`config.mk`:
```
export PLATFORM = asap7
export DESIGN_NAME = instr_fetch_unit
export DESIGN_NICKNAME = d
export VERILOG_FILES = /design/src/rtl/instr_fetch_unit.sv
export SDC_FILE = /design/constraint.sdc
export NUM_CORES = 1
export LEC_CHECK = 0
export ABC_AREA = 0
export BUFFER_PORTS_ARGS = -buffer_cell BUFx2_ASAP7_75t_R
export CORE_MARGIN = 2
export CORE_UTILIZATION = 25
export CORNER = BC
export DETAILED_ROUTE_END_ITERATION = 12
export PLACE_DENSITY_LB_ADDON = 0.2
export SYNTH_ARGS = -nofsm -noshare
export SYNTH_HDL_FRONTEND = slang
export SYNTH_SLANG_ARGS = --single-unit
```
`constraint.sdc`:
```
# times in ps, capacitances in fF
create_clock -name clk -period 270 [get_ports clk]
set_input_delay 54 -clock clk [delete_from_list [all_inputs] [get_ports clk]]
set_output_delay 54 -clock clk [all_outputs]
set_load 0.5 [all_outputs]
```
`src/rtl/instr_fetch_unit.sv`:
```
// ---------------------------------------------------------------------------
// instr_fetch_unit
//
// Reader side of the instruction ROM. Owns the program counter, addresses the
// ROM with it, decodes the word returned in the same cycle, resolves JMP
// locally and hands ADD/SUB/SHL/LDI to the SIMD execute lanes.
//
// Ports:
//   clk          rising-edge clock
//   rst          synchronous active-high reset
//   run          fetch enable; a stop takes effect at an instruction boundary
//   pc_addr      ROM address (the PC register itself)
//   rom_data     instruction at pc_addr, combinational from the ROM
//   issue_valid  decoded instruction presented to the lanes
//   issue_ready  lanes accept the presented instruction
//   opcode/dest/src1/src2  instruction nibbles [15:12]/[11:8]/[7:4]/[3:0]
//   imm          instruction [7:0] (LDI immediate)
//   halted       sticky; set by HALT (0x0000) or an illegal opcode
//   illegal      sticky; set by an undefined opcode
//   issue_count  accepted issues, wraps at 0xFFFF
//
// Handshake: an instruction transfers on a rising edge where
// issue_valid & issue_ready. Once issue_valid is high, it and every field
// output stay constant until that transfer; only rst can withdraw it.
// ---------------------------------------------------------------------------
module instr_fetch_unit #(
  parameter int ADDR_W   = 8,
  parameter int INSTR_W  = 16,
  parameter int RESET_PC = 0
) (
  input  logic                clk,
  input  logic                rst,
  input  logic                run,
  output logic [ADDR_W-1:0]   pc_addr,
  input  logic [INSTR_W-1:0]  rom_data,
  output logic                issue_valid,
  input  logic                issue_ready,
  output logic [3:0]          opcode,
  output logic [3:0]          dest,
  output logic [3:0]          src1,
  output logic [3:0]          src2,
  output logic [7:0]          imm,
  output logic                halted,
  output logic                illegal,
  output logic [15:0]         issue_count
);

  typedef enum logic [1:0] {
    ST_IDLE  = 2'd0,
    ST_FETCH = 2'd1,
    ST_ISSUE = 2'd2,
    ST_HALT  = 2'd3
  } state_t;

  localparam logic [3:0] OP_HALT = 4'b0000;
  localparam logic [3:0] OP_ADD  = 4'b0001;
  localparam logic [3:0] OP_SUB  = 4'b0010;
  localparam logic [3:0] OP_SHL  = 4'b0100;
  localparam logic [3:0] OP_LDI  = 4'b0111;
  localparam logic [3:0] OP_JMP  = 4'b1111;

  // Current FSM state; probe hierarchically for debug.
  state_t state;

  // Classification of the ROM word at the current PC.
  logic [3:0] rom_op;
  logic       dec_issue;
  logic       dec_jmp;
  logic       dec_halt;
  logic       dec_illegal;

  always_comb begin
    rom_op      = rom_data[15:12];
    dec_issue   = 1'b0;
    dec_jmp     = 1'b0;
    dec_halt    = 1'b0;
    dec_illegal = 1'b0;
    case (rom_op)
      OP_ADD, OP_SUB, OP_SHL, OP_LDI: dec_issue = 1'b1;
      OP_JMP:                         dec_jmp   = 1'b1;
      OP_HALT:                        dec_halt  = 1'b1;
      default:                        dec_illegal = 1'b1;
    endcase
  end

  // "Evaluate" is needed from both FETCH and a completed ISSUE handshake, so
  // the decision is computed once here and applied in both places.
  logic handshake;
  assign handshake = issue_valid & issue_ready;

  logic do_eval;
  always_comb begin
    do_eval = 1'b0;
    case (state)
      ST_FETCH: do_eval = run;
      ST_ISSUE: do_eval = handshake & run;
      default:  do_eval = 1'b0;
    endcase
  end

  always_ff @(posedge clk) begin
    if (rst) begin
      state       <= ST_IDLE;
      pc_addr     <= ADDR_W'(RESET_PC);
      issue_valid <= 1'b0;
      opcode      <= 4'd0;
      dest        <= 4'd0;
      src1        <= 4'd0;
      src2        <= 4'd0;
      imm         <= 8'd0;
      halted      <= 1'b0;
      illegal     <= 1'b0;
      issue_count <= 16'd0;
    end else begin
      case (state)
        ST_IDLE: begin
          if (run) state <= ST_FETCH;
        end
        ST_FETCH: begin
          if (!run) state <= ST_IDLE;
        end
        ST_ISSUE: begin
          if (handshake) begin
            issue_count <= issue_count + 16'd1;
            if (!run) begin
              issue_valid <= 1'b0;
              state       <= ST_IDLE;
            end
          end
        end
        default: ; // ST_HALT: absorbing until rst
      endcase

      // Evaluate overrides the per-state defaults above when it fires.
      if (do_eval) begin
        if (dec_issue) begin
          opcode      <= rom_data[15:12];
          dest        <= rom_data[11:8];
          src1        <= rom_data[7:4];
          src2        <= rom_data[3:0];
          imm         <= rom_data[7:0];
          issue_valid <= 1'b1;
          pc_addr     <= pc_addr + 1'b1;  // wraps modulo 2^ADDR_W
          state       <= ST_ISSUE;
        end else if (dec_jmp) begin
          // Jump costs one bubble: the target is read in the next FETCH.
          pc_addr     <= ADDR_W'(rom_data[7:0]);
          issue_valid <= 1'b0;
          state       <= ST_FETCH;
        end else begin
          // HALT or illegal: PC is left pointing at the offending word.
          issue_valid <= 1'b0;
          halted      <= 1'b1;
          illegal     <= illegal | dec_illegal;
          state       <= ST_HALT;
        end
      end
    end
  end

  // dec_halt is implied by the final else branch; kept for readability.
  logic unused_dec_halt;
  assign unused_dec_halt = dec_halt;

endmodule
```
==> results.py, run 1 <==
metrics = {
    "status": {
        "status": "finished clean",
    },
    "layout": {
        "final_area_um2": 40.0,
        "area_growth_pct": 22.0,
        "final_common_cell": "BUFx2",
        "fillers": 647,
        "mostFrequentLayoutCells": "BUFx2, INVx1, DFFHQNx1",
        "final_nets": 352,
        "drive_above_1_share_pct": 38.3,
        "post-route-util_pct": 31.7,
        "diodes": 0,
        "fin_cells": 414,
    },
    "worst_setup_path": {
        "cp.arrival_ps": 257,
        "critPathCaptureType": "register",
        "crit_buf_inv": 0,
        "cp_cell_sequence": "OR3x2 -> OR5x1 -> OR5x1 -> OAI21x1 -> AND3x2",
        "crit_top_cell": "OR5x1",
        "cp-start-kind": "register",
        "cpPeakStageDelay_ps": 49,
        "criticalPathCategory": "reg -> reg",
        "cpLargestDelayFamily": "simple AND/OR/NAND/NOR gates",
        "required_ps": 307,
        "slowest_stage": "DFFHQNx1",
        "crit_fanout": 6,
    },
    "global_routing": {
        "m3_usage_pct": 6.89,
        "grt_pass1_vias": 2305,
        "gr-usage-m4_pct": 1.53,
        "grt_usage_pct": 4.07,
        "grt_max_degree": 30,
        "grt_pass1_wl_mm": 1.24,
        "grt-busiest-layer": "M2",
        "grt_util_m2_pct": 9.31,
        "overflow": 0,
    },
    "yosys": {
        "yosys-top-cells-area": "DFFHQNx1, INVx1, NAND2x1, OA211x2, BUFx2",
        "synth_cell_types": 30,
        "syn_nets": 292,
        "yosysTopAreaCellShare_pct": 40.0,
        "synth_area_leader_cell": "DFFHQNx1",
        "synth-seq-area-share_pct": 40.0,
        "netlist_area_um2": 32.8,
        "ys_ff_latch": 45,
        "syn_avg_cell_area_um2": 0.121,
        "yosys_warnings": 1,
        "synth_cells": 272,
    },
    "floorplan": {
        "initial_core_util_pct": 26.0,
        "core_um2": 126,
        "dieArea_um2": 239,
        "rows": 41,
        "ios": 71,
        "die_y_um": 15.5,
        "die_x_um": 15.5,
    },
    "placed_design": {
        "gp_congestion": 0.523,
        "placed_area_um2": 39.2,
        "port_buffers": 70,
        "numPlacedInstances": 407,
        "hpwl_um": 626,
        "post-place-ws_ps": 29.2,
    },
    "cts": {
        "clk_latency_ps": 44,
        "cts_resized": 0,
        "postCtsSetupBuffers": 0,
        "clkSlewWorstSetupHoldPaths_ps": 20,
        "clockBufferDepth": 2,
        "cts_buffers": 5,
        "cts.sinks": 45,
        "cts_tree": "done",
        "htree_levels": 2,
        "cts_hold_buf": 0,
        "cts_root_buf": "BUFx4",
    },
    "timing": {
        "fmax_ghz": 4.55,
        "skew_ps": 2.43,
        "drv_slew": 0,
        "setup_tns_ps": 0,
        "fin_crit_ps": 220,
        "relSlewSlack_pct": 74.2,
        "holdWs_ps": 23.3,
        "rsz0062_at_grt": "no",
        "setup_ws_ps": 50.2,
        "tightest_slew_ps": 82.5,
        "hold_violations": 0,
        "post-route-period-util_pct": 81.4,
        "setup-violations-final": 0,
    },
    "pwr": {
        "ir_worst_vdd_mv": 2.61,
        "power_density_nw_per_um2": 11900,
        "leakagePower_nw": 25.1,
        "power.total_mw": 0.477,
    },
    "detailed_routing": {
        "ant_nets": 0,
        "routed_via_density": 6.02,
        "wirelength_um": 794,
        "firstDrtPassIters": 4,
        "via_count": 2491,
        "drt_iter0_markers": 64,
        "wl_per_cell_um": 1.92,
        "drc": 0,
    },
    "worst_hold_path": {
        "hold_class": "in -> reg",
    },
    "job": {
        "drv_cap": 0,
    },
}
[synth_stat cells]
cell type   n
OR3x2       1
XOR2x2      1
OR4x2       1
XNOR2x1     2
OR5x1       5
AND4x1      1
OR3x1      12
AOI21x1     5
AO21x1     10
OA21x2      5
AND3x2      1
OAI22x1     1
OR3x4       2
NOR2x1      6
AO221x1     2
INVx1      54
BUFx3       1
AND3x1     16
OAI21x1     7
OR4x1       5
NAND2x1    25
BUFx2      20
AND2x2      7
MAJx2       1
DFFHQNx1   45
AOI211x1    1
OA211x2    18
OR2x2       4
XNOR2x2     5
AO32x1      8
[registers in the layout, indices dropped and copies added, names as in the netlist]
signal,cells
halted,1
pc_addr,8
issue_valid,1
issue_count,16
src1,4
illegal,1
dest,4
src2,3
imm,1
state,2
opcode,4
[kinds of logic (layout without fill, tap and decap cells)]
family | Yosys count | count (layout) | share of synthesized area (%)
AO/OA/AOI/OAI | 57 | 57 | 19.6
XOR/XNOR | 8 | 8 | 4.00
adder cells (fa/ha/maj) | 1 | 1 | 0.400
buffers and inverters | 75 | 135 | 11.9
flip-flops | 45 | 45 | 40.0
AND/OR/NAND/NOR | 86 | 86 | 24.1
[area by class of cell]
class / count / area, um^2 / share of cell area [%]
tap: 82 / 2.39 / 5.97
timing repair buffer: 74 / 5.57 / 13.9
clock inverter: 1 / 0.0729 / 0.182
clock buffer: 6 / 0.744 / 1.86
multi-input combinational: 152 / 15.8 / 39.4
inverter: 54 / 2.36 / 5.90
sequential: 45 / 13.1 / 32.8
[worst paths after layout]
check,startpoint,to,slack [ps],depth (start not counted)
hold / removal,rst,illegal,23,2
hold reg to reg,illegal,illegal,37,1
setup / recovery,issue_count[2],issue_count[15],50,5
setup reg to reg,issue_count[2],issue_count[15],50,5
[worst reg2reg max path, stage delays in order (launching register included)]
cell and delay, ps:
DFFHQNx1 49, OR3x2 36, OR5x1 46, OR5x1 49
OAI21x1 13, AND3x2 21
[power by group]
part	total (mW)	leakage [nW]	internal, mW	switching [mW]
Sequential	0.261	7.41	0.257	0.00379
Combinational	0.0579	17.0	0.0271	0.0309
Clock	0.158	0.658	0.0716	0.0867
[layer usage]
| layer | vias to the layer above | share of wire [%] | wire, um |
|---|---|---|---|
| M7 | - | 0 | 0 |
| M6 | 0 | 0 | 0 |
| M5 | 0 | 7.3 | 58 |
| M4 | 55 | 6.9 | 55 |
| M3 | 132 | 43 | 338 |
| M2 | 1290 | 43 | 342 |
| M1 | 1014 | - | - |
Note: power is estimated with default switching activity, not from simulation.
==> run 2: changes to the inputs <==
- clock period: 270 -> 210 ps (I/O delays scaled with it)
==> results.py, run 2 (synthesis results as in run 1) <==
metrics = {
    "layout": {
        "drive_above_1_share_pct": 42.1,
        "post-route-util_pct": 33.4,
        "final_area_um2": 42.1,
        "area_growth_pct": 28.4,
        "largest_register": "issue_count",
        "fillers": 694,
        "diodes": 0,
        "fin_cells": 436,
        "largest_reg_flops": 16,
        "final_common_cell": "BUFx2",
        "mostFrequentLayoutCells": "BUFx2, INVx1, DFFHQNx1",
        "top_regs": "issue_count x16, pc_addr x8",
        "final_nets": 373,
    },
    "cts": {
        "cts.sinks": 45,
        "clockBufferDepth": 2,
        "postCtsSetupBuffers": 0,
        "clk_latency_ps": 44,
        "cts_tree": "done",
        "cts_hold_buf": 0,
        "htree_levels": 2,
        "cts_buffers": 5,
        "cts_root_buf": "BUFx4",
        "clkSlewWorstSetupHoldPaths_ps": 19,
        "cts_resized": 0,
    },
    "worst_setup_path": {
        "crit_top_cell": "OR5x1",
        "crit_start": "issue_count[0]",
        "cpPeakStageDelay_ps": 51,
        "path_depth": 5,
        "critPathCaptureType": "register",
        "reg2reg_depth": 5,
        "cp-start-kind": "register",
        "slowest_stage": "OR5x1",
        "required_ps": 247,
        "criticalPathCategory": "reg -> reg",
        "r2r_setup_slack_ps": 11,
        "crit_fanout": 9,
        "crit_buf_inv": 0,
        "cp.arrival_ps": 235,
        "cpLargestDelayFamily": "simple AND/OR/NAND/NOR gates",
        "cp_cell_sequence": "OR2x2 -> OR5x1 -> OR5x1 -> OAI21x1 -> AND3x2",
        "reg2reg_from": "issue_count[0]",
    },
    "timing": {
        "rsz0062_at_grt": "no",
        "setup-violations-final": 0,
        "setup_ws_ps": 11.5,
        "tightest_slew_ps": 45.8,
        "relSlewSlack_pct": 85.7,
        "hold_violations": 0,
        "holdWs_ps": 12.9,
        "drv_slew": 0,
        "skew_ps": 3.17,
        "fmax_ghz": 5.04,
        "fin_crit_ps": 199,
        "post-route-period-util_pct": 94.5,
        "setup_tns_ps": 0,
    },
    "global_routing": {
        "grt_max_degree": 25,
        "overflow": 0,
        "grt_pass1_wl_mm": 1.25,
        "grt_pass1_vias": 2437,
        "grt_usage_pct": 4.04,
    },
    "floorplan": {
        "dieArea_um2": 239,
        "ios": 71,
        "rows": 41,
        "core_um2": 126,
        "die_y_um": 15.5,
        "die_x_um": 15.5,
        "initial_core_util_pct": 26.0,
    },
    "detailed_routing": {
        "wl_per_cell_um": 1.84,
        "routed_via_density": 5.88,
        "ant_nets": 0,
        "drc": 0,
        "drt_iter0_markers": 42,
        "via_count": 2563,
        "wirelength_um": 802,
        "firstDrtPassIters": 3,
    },
    "placed_design": {
        "hpwl_um": 646,
        "placed_area_um2": 41.1,
        "port_buffers": 70,
        "numPlacedInstances": 428,
        "gp_congestion": 0.523,
        "post-place-ws_ps": -0.0599,
    },
    "worst_hold_path": {
        "hp-start": "rst",
        "hold_class": "in -> reg",
        "hold_depth": 2,
    },
    "pwr": {
        "power.total_mw": 0.654,
        "leakagePower_nw": 27.9,
        "ir_worst_vdd_mv": 3.63,
        "power_density_nw_per_um2": 15500,
    },
    "status": {
        "status": "finished clean",
    },
    "job": {
        "drv_cap": 0,
    },
}
## run 2: cell types whose count changed in the layout (fill, tap and decap cells not counted)
| cell | delta |
|---|---|
| BUFx3 | +21 |
| BUFx12 | +1 |
| BUFx2 | +1 |
| INVx3 | -1 |
## run 2: final timing paths
path                                   endpoint
worst max-delay path            issue_count[15]
worst min-delay path                    illegal
worst max register to register  issue_count[15]
worst min register to register          illegal
## run 2: final cells by class
cell class	instances	area [um^2]	area share (%)
multi-input combinational	152	15.8	37.5
timing repair buffer	95	7.41	17.6
clock buffer	8	1.05	2.49
inverter	54	2.36	5.61
tap	82	2.39	5.68
sequential	45	13.1	31.2
## run 2: power breakdown
group	leakage [nW]	internal, mW	switching, mW	total (mW)
registers	7.41	0.330	0.00434	0.334
logic	19.6	0.0410	0.0417	0.0828
clock network	0.881	0.127	0.109	0.237
## run 2: routing by layer
metal / track usage [%] / part of all wire [%] / routed length [um] / up-vias
M1: - / - / - / 1057
M2: 8.81 / 42 / 338 / 1326
M3: 7.30 / 44 / 354 / 129
M4: 1.38 / 6.2 / 50 / 51
M5: 2.38 / 7.4 / 59 / 0
M6: 0 / 0 / 0 / 0
M7: 0 / 0 / 0 / -
==> run 3: changes to the inputs <==
- CORE_UTILIZATION: 25 -> 29
- PLACE_DENSITY: not set -> 0.5
- PLACE_DENSITY_LB_ADDON: 0.2 -> not set
==> results.py, run 3 (synthesis results as in run 1) <==
metrics = {
    "status": {
        "status": "finished clean",
    },
    "worst_setup_path": {
        "r2r_setup_slack_ps": 8,
        "crit_start": "issue_count[3]",
        "required_ps": 244,
        "cp-start-kind": "register",
        "critPathCaptureType": "register",
        "criticalPathCategory": "reg -> reg",
        "reg2reg_depth": 5,
        "r2r-end": "issue_count[15]",
        "reg2reg_from": "issue_count[3]",
        "cp.arrival_ps": 236,
        "crit_fanout": 6,
        "setup.worst_path.end": "issue_count[15]",
    },
    "cts": {
        "cts.sinks": 45,
        "htree_levels": 2,
        "cts_buffers": 5,
        "cts_resized": 0,
        "clkSlewWorstSetupHoldPaths_ps": 36,
        "cts_tree": "done",
        "clk_latency_ps": 44,
        "cts_root_buf": "BUFx2",
        "clockBufferDepth": 2,
    },
    "global_routing": {
        "grt_pass1_wl_mm": 1.23,
        "grt_max_degree": 42,
        "grt_pass1_vias": 2420,
        "grt_usage_pct": 4.46,
        "overflow": 0,
    },
    "detailed_routing": {
        "drt_iter0_markers": 70,
        "wl_per_cell_um": 1.83,
        "via_count": 2555,
        "drc": 0,
        "wirelength_um": 782,
        "routed_via_density": 5.98,
        "ant_nets": 0,
        "firstDrtPassIters": 3,
    },
    "timing": {
        "setup_tns_ps": 0,
        "drv_slew": 0,
        "relSlewSlack_pct": 77.3,
        "setup_ws_ps": 8.05,
        "skew_ps": 4.39,
        "setup-violations-final": 0,
        "tightest_slew_ps": 72.7,
        "rsz0062_at_grt": "no",
        "hold_violations": 0,
        "post-route-period-util_pct": 96.2,
        "fin_crit_ps": 202,
        "fmax_ghz": 4.95,
    },
    "layout": {
        "final_common_cell": "BUFx2",
        "diodes": 0,
        "largest_reg_flops": 16,
        "mostFrequentLayoutCells": "BUFx2, INVx1, DFFHQNx1",
        "largest_register": "issue_count",
        "post-route-util_pct": 38.6,
        "top_regs": "issue_count x16, pc_addr x8",
        "final_nets": 370,
        "final_area_um2": 41.7,
        "area_growth_pct": 27.0,
        "drive_above_1_share_pct": 41.6,
    },
    "placed_design": {
        "placed_area_um2": 40.6,
        "hpwl_um": 622,
        "post-place-ws_ps": 4.14,
        "gp_congestion": 0.538,
        "port_buffers": 70,
    },
    "worst_hold_path": {
        "hold_class": "in -> reg",
    },
    "pwr": {
        "power.total_mw": 0.642,
        "ir_worst_vdd_mv": 5.89,
        "power_density_nw_per_um2": 15400,
        "leakagePower_nw": 27.6,
    },
    "floorplan": {
        "die_x_um": 14.6,
        "ios": 71,
        "die_y_um": 14.6,
        "dieArea_um2": 214,
        "rows": 38,
        "initial_core_util_pct": 30.4,
        "core_um2": 108,
    },
    "job": {
        "drv_cap": 0,
    },
}
[run 3: cell count changes in the layout (fill, tap and decap cells not counted), sizes merged]
cell and delta:
INV +2, BUF -5
[run 3: worst min-delay path by stage]
stage             from       to  slack (ps)  depth (start not counted)
4_1_cts            rst  illegal          11                          2
3_5_place_dp   illegal  illegal          36                          1
5_1_grt            rst  illegal          10                          2
3_3_place_gp   illegal  illegal          36                          1
6_report           rst  illegal          12                          2
2_1_floorplan  illegal  illegal          35                          1
[run 3: what timing repair did]
item,in CTS,in global routing
setup buffers,0,1
hold buffers,0,0
endpoints found under the hold margin,0,0
setup endpoints to repair,0,1
[run 3: power breakdown]
| group | total, mW | switching, mW | internal, mW |
|---|---|---|---|
| registers | 0.335 | 0.00434 | 0.331 |
| clock network | 0.225 | 0.121 | 0.104 |
| logic | 0.0820 | 0.0416 | 0.0404 |
| total | 0.642 | 0.167 | 0.475 |
[run 3: critical path: stages (launching register included)]
cell and delay (ps):
DFFHQNx1 43, OR3x2 32, OR5x1 37, OR5x1 47
OAI21x1 12, AND3x2 21
[run 3: stage by stage]
| step | cells | hold WS, ps |
|---|---|---|
| finish | 427 | 11.8 |
| global placement | 418 | 36.3 |
| floorplan | 272 | 35.3 |
| CTS | 426 | 10.9 |
| global route | 427 | 10.0 |
| detailed placement | 418 | 36.5 |
[run 3: layout make-up]
type / count / area (um^2)
clock inverters: 2 / 0.175
inverters: 54 / 2.36
multi-input cells: 152 / 15.8
repair buffers: 92 / 7.20
fillers: 567 / 66.4
clock buffers: 6 / 0.802
well taps: 76 / 2.22
flip-flops and latches: 45 / 13.1
[run 3: per-layer routing]
layer	GRT usage (%)	vias to the layer above	wire length, um
M4	1.66	49	56
M2	10.1	1333	328
M6	0	0	0
M5	2.22	0	51
M7	0	-	0
M1	-	1051	-
M3	8.01	122	346
